`src/rtl/mips_bus_arbiter.sv`:
```
`default_nettype none
// ============================================================================
// Module      : mips_bus_arbiter
// Description : Shares one Avalon-style memory master port between the
//               instruction-fetch port and the load/store data port. Grants
//               by fixed (data first) or round-robin priority, routes
//               waitrequest/readdata to the owner only, and raises a sticky
//               watchdog flag when memory stalls one transaction too long.
// Revision    : 1.0 - initial release
// ============================================================================
module mips_bus_arbiter #(
  parameter int ROUND_ROBIN = 1,
  parameter int TIMEOUT     = 1024
) (
  input  logic        clk,
  input  logic        reset,          // asynchronous, active-low
  // instruction-fetch port
  input  logic        i_read,
  input  logic [31:0] i_address,
  output logic        i_waitrequest,
  output logic [31:0] i_readdata,
  // load/store data port
  input  logic        d_read,
  input  logic        d_write,
  input  logic [31:0] d_address,
  input  logic [31:0] d_writedata,
  input  logic [3:0]  d_byteenable,
  output logic        d_waitrequest,
  output logic [31:0] d_readdata,
  // memory master port
  output logic [31:0] address,
  output logic        read,
  output logic        write,
  output logic [31:0] writedata,
  output logic [3:0]  byteenable,
  input  logic        waitrequest,
  input  logic [31:0] readdata,
  // watchdog
  output logic        timeout_err
);

  localparam int         CW         = $clog2(TIMEOUT) + 1;
  localparam logic [CW-1:0] C_CNT_MAX = CW'(TIMEOUT - 1);
  localparam logic       C_OWNER_I  = 1'b0;
  localparam logic       C_OWNER_D  = 1'b1;

  typedef enum logic [1:0] {
    IDLE    = 2'd0,
    GRANT_I = 2'd1,
    GRANT_D = 2'd2
  } state_t;

  state_t          r_state;
  state_t          w_next_state;
  logic            r_last_owner;
  logic [CW-1:0]   r_count;
  logic            r_timeout_err;

  logic            w_d_req;
  logic            w_strobe;     // granted port's strobe, as seen on the bus
  logic            w_done;       // transaction completes this cycle
  logic            w_owned;

  assign w_d_req = d_read | d_write;
  assign w_owned = (r_state != IDLE);
  assign w_done  = w_owned & w_strobe & ~waitrequest;

  // State register, last owner, stall counter and sticky watchdog flag
  always_ff @(posedge clk or negedge reset) begin
    if (!reset) begin
      r_state       <= IDLE;
      r_last_owner  <= C_OWNER_I;
      r_count       <= '0;
      r_timeout_err <= 1'b0;
    end else begin
      r_state <= w_next_state;
      if (w_done) begin
        r_last_owner <= (r_state == GRANT_D) ? C_OWNER_D : C_OWNER_I;
      end
      if (w_owned && w_strobe && waitrequest) begin
        // Saturate so a permanently stuck memory cannot wrap the counter
        if (r_count != C_CNT_MAX) begin
          r_count <= r_count + 1'b1;
        end
        if (r_count == C_CNT_MAX) begin
          r_timeout_err <= 1'b1;
        end
      end else begin
        // Either idle, completing or withdrawn: every exit starts fresh
        r_count <= '0;
      end
    end
  end

  // Next-state arbitration and memory-side / requester-side muxing
  always_comb begin
    w_next_state  = r_state;
    w_strobe      = 1'b0;
    address       = 32'd0;
    read          = 1'b0;
    write         = 1'b0;
    writedata     = 32'd0;
    byteenable    = 4'd0;
    i_readdata    = 32'd0;
    d_readdata    = 32'd0;

    case (r_state)
      IDLE: begin
        if (w_d_req && i_read) begin
          if (ROUND_ROBIN != 0) begin
            w_next_state = (r_last_owner == C_OWNER_I) ? GRANT_D : GRANT_I;
          end else begin
            w_next_state = GRANT_D;
          end
        end else if (w_d_req) begin
          w_next_state = GRANT_D;
        end else if (i_read) begin
          w_next_state = GRANT_I;
        end
      end
      GRANT_I: begin
        w_strobe   = i_read;
        address    = i_address;
        read       = i_read;
        byteenable = 4'b1111;
        if (w_done) begin
          i_readdata = readdata;
        end
        if (!w_strobe || w_done) begin
          w_next_state = IDLE;
        end
      end
      GRANT_D: begin
        w_strobe   = w_d_req;
        address    = d_address;
        write      = d_write;
        read       = d_read & ~d_write;   // write wins a read/write collision
        byteenable = d_byteenable;
        writedata  = d_writedata;
        if (w_done) begin
          d_readdata = readdata;
        end
        if (!w_strobe || w_done) begin
          w_next_state = IDLE;
        end
      end
      default: begin
        w_next_state = IDLE;
      end
    endcase
  end

  assign i_waitrequest = !((r_state == GRANT_I) && !waitrequest);
  assign d_waitrequest = !((r_state == GRANT_D) && !waitrequest);
  assign timeout_err   = r_timeout_err;

endmodule
`default_nettype wire

```
`config.mk`:
```
export PLATFORM = ihp-sg13g2
export DESIGN_NAME = mips_bus_arbiter
export DESIGN_NICKNAME = d
export VERILOG_FILES = /design/src/rtl/mips_bus_arbiter.sv
export SDC_FILE = /design/constraint.sdc
export NUM_CORES = 1
export LEC_CHECK = 0
export BUFFER_PORTS_ARGS = -buffer_cell sg13g2_buf_2
export CORE_MARGIN = 25
export CORE_UTILIZATION = 33
export DETAILED_ROUTE_END_ITERATION = 7
export PLACE_DENSITY = 0.82
export REMOVE_ABC_BUFFERS = 1
export SKIP_LAST_GASP = 1
export SLEW_MARGIN = 40
export SYNTH_ARGS = -nofsm -noshare
export SYNTH_HDL_FRONTEND = slang
export SYNTH_SLANG_ARGS = --single-unit
```
`constraint.sdc`:
```
create_clock -name clk -period 1.3 [get_ports clk]
set_input_delay 0.195 -clock clk [delete_from_list [all_inputs] [get_ports clk]]
set_output_delay 0.195 -clock clk [all_outputs]
set_load 0.02 [all_outputs]
```
# Yosys cells after proc, flatten, opt, wreduce, memory -nomap -nowiden
# Cells that the tools add are included.
# totals
elab_cells	54
in_bits	138
output_inout_bits	137
register_bits	15
# op_classes
n_reduce_logical	16
muxes	19
n_bitwise	6
addsub	1
eq_ne	8
# ops
op	n
two-way mux 32 bit	4
case mux 32 bit (2 select lines)	1
two-way mux 11 bit	2
two-way mux 2 bit	6
adder 11 x 1 -> 11 bit (second input constant)	1
equality test 11 x 10 -> 1 bit (second input constant)	1
!= test 11 x 10 -> 1 bit (second input constant)	1
case mux 4 bit (2 select lines)	1
case mux 2 bit (3 select lines)	1
logical AND 1 bit	5
zero test 1 bit	5
!= test 2 x 1 -> 1 bit (second input constant)	2
!= test 4 bit (second input constant)	1
case mux 1 bit (2 select lines)	2
bitwise AND 1 bit	3
AND reduction 3 bit	1
equality test 2 x 1 -> 1 bit (second input constant)	1
equality test 2 bit (second input constant)	1
zero test 2 bit	1
logical OR 1 bit	2
two-way mux 1 bit	2
!= test 2 bit (second input constant)	1
NOT 1 bit	2
AND reduction 2 bit	1
other kinds (2)	2

# Longest topological paths before layout
# Gate-level depths: netlist of the first run.
# depth
ltp_word	7
mapped_depth	6
ltp_nobuf	4

# Least setup slack after synthesis of the first run
# No wires, ideal clock.
# synth_timing
path_type	flip-flop to output port
from	reg r_state[1]
to	out d_readdata[10]
path_buffers	2
slack_ns	0.136
arrival_ns	0.969
stages_incl_launch_ff	7
required_time_ns	1.105
cell_sequence	dfrbpq_1 -> nor2b_1 -> buf_2 -> nand2b_1 -> nor2_2 -> buf_2 -> and2_1
# synth_between
elab_chain_cells	6
elab_cells_between_ends	8
# synth_rtl
item	line	rtl
start: declaration	53	state_t r_state;
start signal: assignment	76	r_state <= w_next_state;
equality test 2 bit / equality test 2 x 1 -> 1 bit (equally long branches)	107	case (r_state)
case mux 1 bit (2 select lines)	107	
bitwise AND 1 bit (2 in series)	66	assign w_done = w_owned & w_strobe & ~waitrequest;
two-way mux 32 bit	140	if (w_done) begin
two-way mux 32 bit *	107	
end: declaration	29	output logic [31:0] d_readdata,
# Mark *: on every way between the ends. The rest lies on a longest branch, timed or not.

# Worst setup path in the final report of the first run
# layout_timing
from	reg r_state[1]
to	out d_readdata[29]
# Same word-level chain as after synthesis.

==> results of run 1 <==
==> layer usage <==
| metal | vias to the layer above | global-route usage [%] | part of all wire [%] |
|---|---|---|---|
| Metal3 | 120 | 18.0 | 44 |
| Metal1 | 1484 | - | - |
| Metal2 | 1364 | 27.1 | 52 |
| Metal4 | 10 | 0 | 3.5 |
| Metal5 | - | 0 | 0.44 |
==> worst max-delay path by stage <==
stage                    start             end  slack (ps)  depth (start not counted)
CTS                 r_state[0]   i_readdata[8]          -8                          6
global route        r_state[1]  i_readdata[26]         -40                          8
global placement    r_state[0]      address[5]         120                          7
finish              r_state[1]  d_readdata[29]          30                          7
detailed placement  r_state[0]     address[13]          60                          7
floorplan           r_state[1]   d_readdata[0]       -1570                          4
==> cell usage after synthesis <==
master     n
nand4_1    1
o21ai_1    4
nor2_2     2
buf_8      1
inv_1     39
xor2_1     1
buf_2      9
nor4_1     1
nor3_2     1
nor3_1    13
and2_1    98
and4_1     2
a21oi_1   12
nor2b_1    5
and3_1     1
nor2_1     7
nand2b_1   1
dfrbpq_1  15
a21o_1     5
nand2_1    5
nand2b_2   1
nand3_1    3
a22oi_1   32
buf_1     10
xnor2_1    1
==> cell type report <==
type	instances	share of cell area [%]
Clock inverter	1	0.0895
Clock buffer	5	1.19
Sequential cell	15	12.1
Multi-Input combinational cell	196	31.0
Timing Repair Buffer	314	52.0
Inverter	39	3.52
==> power breakdown <==
part	switching, uW	internal [uW]	total [uW]
sequential	27.4	683	710
combinational	1290	1080	2360
clock	108	143	251
total	1420	1900	3330
==> what timing repair did <==
action | in CTS | in global routing
gates resized for setup | 25 | 37
pin swaps | 1 | 6
gates cloned | 0 | 0
endpoints found under the setup margin | 111 | 111
setup buffers | 2 | 4
==> sequential cells by signal, summed over array words and instances, names as in the netlist <==
name,flops
timeout_err,1
r_state,2
r_count,11
r_last_owner,1
==> metrics by stage <==
step           instance area (sq um)  util (%)  cells  total power [uW]  hold WS [ps]
2_1_floorplan                   2830         -    250              1790           270
3_3_place_gp                    5560      64.8    558              2740           272
3_5_place_dp                    5560      64.8    558              2780           286
4_1_cts                         5760      67.2    566              3130           217
5_1_grt                         6080      70.9    570              3520           235
6_report                        6080      70.9    570              3330           234
==> kinds of logic after synthesis <==
logic type / synth area share, %
AO/OA/AOI/OAI: 18.5
AND/OR/NAND/NOR: 43.0
buffers and inverters: 13.0
XOR/XNOR: 0.967
flip-flops: 24.5
==> tightest hold or removal path, cell delays in order <==
cell	delay [ps]
buf_2	70
inv_1	50
nor4_1	50
==> impl_metrics.yaml, run 1 <==
pwr:
  leakagePower_uw: 0.215
  vdd_drop_max_uv: 6210
  power_density_nw_per_um2: 547
synthesis:
  syn_area_sq_um: 3000
  synth_area_leader_cell: "and2_1"
  syn_inst: 270
  synth.yosys.warnings: 1
  yosys-top-cells-area: "and2_1 (30%), dfrbpq_1 (24%), a22oi_1 (12%), inv_1 (7.1%), nor3_1 (3.9%)"
  synth_cell_type_count: 25
  synth_top_area_share_pct: 29.6
  synth-seq-area-share_pct: 24.5
  synth_area_per_cell_sq_um: 11.1
  synth-seq-cells: 15
critical_path:
  reg2reg_from: "r_count[0]"
  worstRegToRegCells: 4
  critPathBufInv: 3
  path_cells: "nor2b_2 > nand2b_1 > nor2_2 > buf_8 > buf_4 > and2_1 > buf_2"
  cp_top_family: "simple AND/OR/NAND/NOR gates"
  cp.required_ps: 1110
  crit_path_top_delay_cell: "dfrbpq_2"
  reg2reg_slack_ps: 130
  crit_type: "flip-flop to primary output"
  cp.arrival_ps: 1080
  r2r-end: "timeout_err"
  critPathLaunchType: "flip-flop"
  critPathCaptureType: "primary output"
  max_stage_delay_ps: 190
  cp_max_fo: 7
sta:
  finalCritPeriodShare_pct: 98.0
  fin_ws_ps: 25.5
  fin_skew_ps: 2.61
  drv_fanout: 0
  fmax_mhz: 785
  slew_headroom_pct: 90.6
  tightest_slew_ps: 235
  final-hold-violation-count: 0
  drv_slew: 0
  tns_ps: 0
  min_period_ps: 1270
  setup_violations: 0
  rsz0062_at_grt: "true"
drt:
  dr_wl_metal3_um: 8160
  drtPass1Iterations: 4
  first_iter_violations: 273
  via_per_inst: 5.22
  routed_wl_um: 18400
  drc: 0
  wl_per_cell_um: 32.3
  wl_metal2_um: 9540
  postRouteAntennaNets: 0
  dr_total_vias: 2978
  route.metal4.wl_um: 647
cells_and_area:
  final_cell_mix: "buf_2 (273), and2_1 (98), inv_1 (39), a22oi_1 (32), buf_8 (19)"
  fillers: 447
  layout_commonest_cell: "buf_2"
  fin_nets: 709
  multi_input_area_sq_um: 1890
  drive_gt1_share_pct: 55.6
  diodes: 0
  areaGrowthSynthToFinish_pct: 102
  seq_area_sq_um: 738
placement:
  hpwl_um: 16500
  pre_cts_ws_ps: 60.3
  portBuffers: 274
  gp_congestion: 0.670
global_routing:
  antenna_found_initial: 0
  grt_pass1_wl_um: 24600
  grt_overflow: 0
  grt_pass1_vias: 2840
  grt_max_degree: 9
  gr-usage-all-layers_pct: 11.0
outcome:
  status: "finished clean"
floorplan:
  fp.dieW_um: 145
  die_area_sq_um: 21100
  coreArea_sq_um: 8580
  taps: 0
  io_pins: 275
  die_y_um: 145
  initial_core_util_pct: 35.0
  rows: 24
run:
  maxCapViolations: 0
worst_hold_path:
  hold_end: "r_state[0]"
  min_path_type: "input port to flip-flop"
  min_path_cells: 3
  worstHoldStart: "i_read"
clock_tree:
  holdBufCountCts: 0
  numClockSinks: 15
  tritoncts: "done"
  clk_pin_slew_ps: 40
  cts_made_buffers: 5
  cts_htree_levels: 2
  cts_root_buffer: "buf_4"
  insertion_delay_ps: 180
  ctsLongestPathBuffers: 2
(Power assumes the default switching activity.)
==> run 2, diff against run 1 <==
Settings changed: CORE_ASPECT_RATIO from default to 0.9, CORE_MARGIN 25 to 20.
==> impl_metrics.yaml, run 2 (synthesized netlist as in run 1, its figures left out) <==
cells_and_area:
  final_util_pct: 73.3
  reg.largest.list: "r_count: 11 flops, r_state: 2 flops"
  areaGrowthSynthToFinish_pct: 113
  largest_reg_flops: 11
  largest_register: "r_count"
  post-route-cell-area_sq_um: 6390
  fillers: 410
  diodes: 0
  final_cell_mix: "buf_2 (263), and2_1 (96), inv_1 (40), buf_8 (39), a22oi_1 (32)"
  drive_gt1_share_pct: 54.8
  layout_commonest_cell: "buf_2"
  fin_nets: 719
drt:
  drtPass1Iterations: 4
  via_per_inst: 5.27
  wl_metal2_um: 9380
  route.metal4.wl_um: 499
  routed_wl_um: 18200
  dr_total_vias: 3057
  wl_per_cell_um: 31.4
  first_iter_violations: 234
  drc: 0
  dr_wl_metal3_um: 8330
  postRouteAntennaNets: 0
critical_path:
  cp.arrival_ps: 1130
  cp.required_ps: 1110
  critPathBufInv: 3
  path_cells: "nor2b_2 > nand2b_1 > nor2_2 > buf_8 > buf_8 > and2_1 > buf_8"
  critPathCaptureType: "primary output"
  cp_top_family: "simple AND/OR/NAND/NOR gates"
  worstRegToRegCells: 4
  cp_max_fo: 8
  crit_path_top_delay_cell: "dfrbpq_2"
  worst-path-stages: 7
  crit_top_cell: "buf_8"
  max_stage_delay_ps: 190
  crit_type: "flip-flop to primary output"
  critPathLaunchType: "flip-flop"
sta:
  slew_headroom_pct: 90.9
  finalCritPeriodShare_pct: 102
  drv_slew: 0
  fmax_mhz: 756
  final-hold-violation-count: 0
  drv_fanout: 0
  rsz0062_at_grt: "true"
  fin_skew_ps: 3.13
  tns_ps: -116
  min_period_ps: 1320
  tightest_slew_ps: 227
  fin_ws_ps: -23.5
  setup_violations: 10
global_routing:
  grt_overflow: 0
  gr-usage-all-layers_pct: 12.2
  antenna_found_initial: 0
  grt_pass1_vias: 2835
  grt_pass1_wl_um: 23600
  grt_max_degree: 9
floorplan:
  fp.dieW_um: 141
  rows: 23
  initial_core_util_pct: 34.4
  die_y_um: 130
  coreArea_sq_um: 8720
  die_area_sq_um: 18300
  taps: 0
  io_pins: 275
pwr:
  p_clk_share_pct: 7.5
  vdd_drop_max_uv: 8510
  seqPwrFrac_pct: 21.0
  leakagePower_uw: 0.216
  p_sw_uw: 1440
  power_density_nw_per_um2: 529
  power_switching_share_pct: 42.6
  combPwrFrac_pct: 71.6
  p_int_uw: 1940
placement:
  gp_congestion: 0.740
  placed_area_sq_um: 5620
  hpwl_um: 15200
  portBuffers: 274
clock_tree:
  cts_root_buffer: "buf_4"
  cts_htree_levels: 2
  holdBufCountCts: 0
  cts_made_buffers: 5
  clk_pin_slew_ps: 40
  insertion_delay_ps: 180
  ctsLongestPathBuffers: 2
  numClockSinks: 15
  tritoncts: "done"
run:
  maxCapViolations: 0
worst_hold_path:
  min_path_type: "input port to flip-flop"
  min_path_cells: 3
outcome:
  violations: "negative setup slack"
  status: "finished with violations"
run 2: cell count changes in the layout (fill, tap and decap cells not counted):
cell,change
and2_2,+2
buf_2,-10
inv_1,+1
buf_8,+20
and2_1,-2
buf_4,-10
buf_1,+10
inv_2,-1
run 2: path summary, 6_finish.rpt:
| kind | startpoint | end | slack (ps) |
|---|---|---|---|
| min in group asynchronous | reset | r_count[9] | 270 |
| max reg2reg | r_count[0] | timeout_err | 150 |
| min reg2reg | timeout_err | timeout_err | 290 |
| max in group asynchronous | reset | r_count[1] | 740 |
| min | i_read | r_state[0] | 230 |
| max | r_state[1] | d_readdata[24] | -20 |
run 2: layer usage:
layer	GRT usage, %	part of all wire (%)	vias to the layer above
Metal5	0	0	-
Metal4	0.553	2.7	0
Metal3	20.1	46	99
Metal2	29.4	52	1455
Metal1	-	-	1503
run 2: timing repair:
item / CTS / global route
endpoints found under the setup margin: 81 / 96
pin swaps: 2 / 25
gates resized for setup: 17 / 60
setup buffers: 5 / 6
run 2: cell type report:
class / count / area [sq um] / share of cell area [%]
clock inverter: 1 / 5.44 / 0.0852
sequential: 15 / 738 / 11.6
multi-input combinational: 196 / 1890 / 29.6
clock buffer: 5 / 72.6 / 1.14
timing repair buffer: 324 / 3470 / 54.3
inverter: 39 / 212 / 3.32
run 2: power by group through the flow:
stage | clock network [uW] | registers (uW) | logic [uW]
global route | 283 | 711 | 2560
CTS | 260 | 707 | 2140
detailed placement | 0 | 707 | 2070
finish | 253 | 710 | 2420
global placement | 0 | 707 | 2040
floorplan | 0 | 713 | 1080
run 2: worst min-delay path, stage by stage:
cell    delay, ps
buf_2          70
inv_1          60
nor4_1         50
run 2: through the flow:
step | total power, uW | setup WS [ps] | hold slack, ps | std cells
CTS | 3110 | -6.12 | 213 | 574
floorplan | 1790 | -1570 | 270 | 250
detailed placement | 2780 | 94.3 | 279 | 563
global route | 3550 | -98.4 | 244 | 580
global placement | 2740 | 153 | 272 | 563
finish | 3380 | -23.5 | 226 | 580
==> run 3, diff against run 2 <==
Settings changed: PLACE_DENSITY 0.82 to 0.78.
==> impl_metrics.yaml, run 3 (synthesized netlist as in run 1, its figures left out) <==
floorplan:
  rows: 23
  coreArea_sq_um: 8720
  io_pins: 275
  die_area_sq_um: 18300
  die_y_um: 130
  fp.dieW_um: 141
  initial_core_util_pct: 34.4
  taps: 0
clock_tree:
  ctsLongestPathBuffers: 2
  cts_made_buffers: 5
  insertion_delay_ps: 180
  cts_root_buffer: "buf_4"
  tritoncts: "done"
  cts_htree_levels: 2
  holdBufCountCts: 0
  clk_pin_slew_ps: 40
  numClockSinks: 15
critical_path:
  crit_top_cell: "buf_8"
  max_stage_delay_ps: 180
  critPathCaptureType: "primary output"
  cp.required_ps: 1110
  path_cells: "nor2b_2 > nand2b_1 > nor2_2 > buf_8 > buf_16 > and2_1 > buf_8"
  crit_path_top_delay_cell: "dfrbpq_1"
  critPathLaunchType: "flip-flop"
  cp.arrival_ps: 1080
  cp_max_fo: 8
  crit_type: "flip-flop to primary output"
global_routing:
  gr-usage-all-layers_pct: 12.2
  grt_max_degree: 9
  antenna_found_initial: 0
  grt_pass1_wl_um: 23800
  grt_overflow: 0
  grt_pass1_vias: 2949
cells_and_area:
  largest_register: "r_count"
  largest_reg_flops: 11
  final_cell_mix: "buf_2 (260), and2_1 (97), inv_1 (40), buf_8 (33), a22oi_1 (32)"
  drive_gt1_share_pct: 54.7
  layout_commonest_cell: "buf_2"
  areaGrowthSynthToFinish_pct: 115
  diodes: 0
  fillers: 397
  reg.largest.list: "r_count: 11 flops, r_state: 2 flops"
  fin_nets: 719
placement:
  portBuffers: 274
  pre_cts_ws_ps: 38.9
  gp_congestion: 0.728
  hpwl_um: 15300
drt:
  wl_per_cell_um: 30.6
  drtPass1Iterations: 4
  first_iter_violations: 176
  routed_wl_um: 17700
  via_per_inst: 5.25
  dr_total_vias: 3043
  drc: 0
  postRouteAntennaNets: 0
run:
  maxCapViolations: 0
sta:
  setup_violations: 0
  fin_ws_ps: 28.1
  fin_skew_ps: 2.73
  drv_fanout: 0
  slew_headroom_pct: 90.4
  worst_hold_slack_ps: 231
  rsz0062_at_grt: "true"
  finalCritPeriodShare_pct: 97.8
  fmax_mhz: 786
  drv_slew: 0
  tns_ps: 0
  min_period_ps: 1270
  final-hold-violation-count: 0
  tightest_slew_ps: 240
worst_hold_path:
  min_path_type: "input port to flip-flop"
pwr:
  vdd_drop_max_uv: 6340
  power.total_uw: 3390
  power_density_nw_per_um2: 525
  leakagePower_uw: 0.218
outcome:
  status: "finished clean"
-- run 3: layer usage --
metal | vias up | global-route usage (%) | routed length (um)
Metal5 | - | 0 | 0
Metal3 | 102 | 19.3 | 7500
Metal4 | 0 | 0.151 | 498
Metal1 | 1503 | - | -
Metal2 | 1438 | 30.6 | 9720
-- run 3: critical path, delay by kind of cell (launching register included) --
family / cells / cell delay, ps
buf+inv: 3 / 290
simple gates: 4 / 420
flops: 1 / 180
-- run 3: final timing paths --
check / from / end / slack (ps) / depth (start not counted)
max: r_state[1] / d_readdata[1] / 30 / 7
min: i_read / r_state[0] / 230 / 3
max reg2reg: r_count[0] / timeout_err / 170 / 4
min reg2reg: timeout_err / timeout_err / 290 / 2
max in group asynchronous: reset / r_count[0] / 740 / 2
min in group asynchronous: reset / r_count[8] / 270 / 1
-- run 3: through the flow --
step / util [%] / cells / area [sq um]
2_1_floorplan: - / 250 / 2830
3_3_place_gp: 64.2 / 563 / 5600
3_5_place_dp: 64.2 / 563 / 5600
4_1_cts: 67.4 / 576 / 5880
5_1_grt: 73.9 / 580 / 6450
6_report: 73.9 / 580 / 6450
-- run 3: repair_timing --
item	CTS	global route
cloned	0	0
setup endpoints to repair	109	117
setup buffers	7	4
pin swaps	2	23
resized for setup	27	53
-- run 3: area by class of cell --
type	instances	area (sq um)	share of cell area, %
clock buffers	5	72.6	1.13
inverters	39	212	3.29
flip-flops and latches	15	737	11.4
repair buffers	324	3530	54.8
clock inverters	1	5.44	0.0844
multi-input cells	196	1890	29.3
-- run 3: where the power goes --
part	total [uW]	switching [uW]	internal (uW)
clock network	255	112	143
registers	709	28.1	681
logic	2420	1290	1130
total	3390	1430	1960
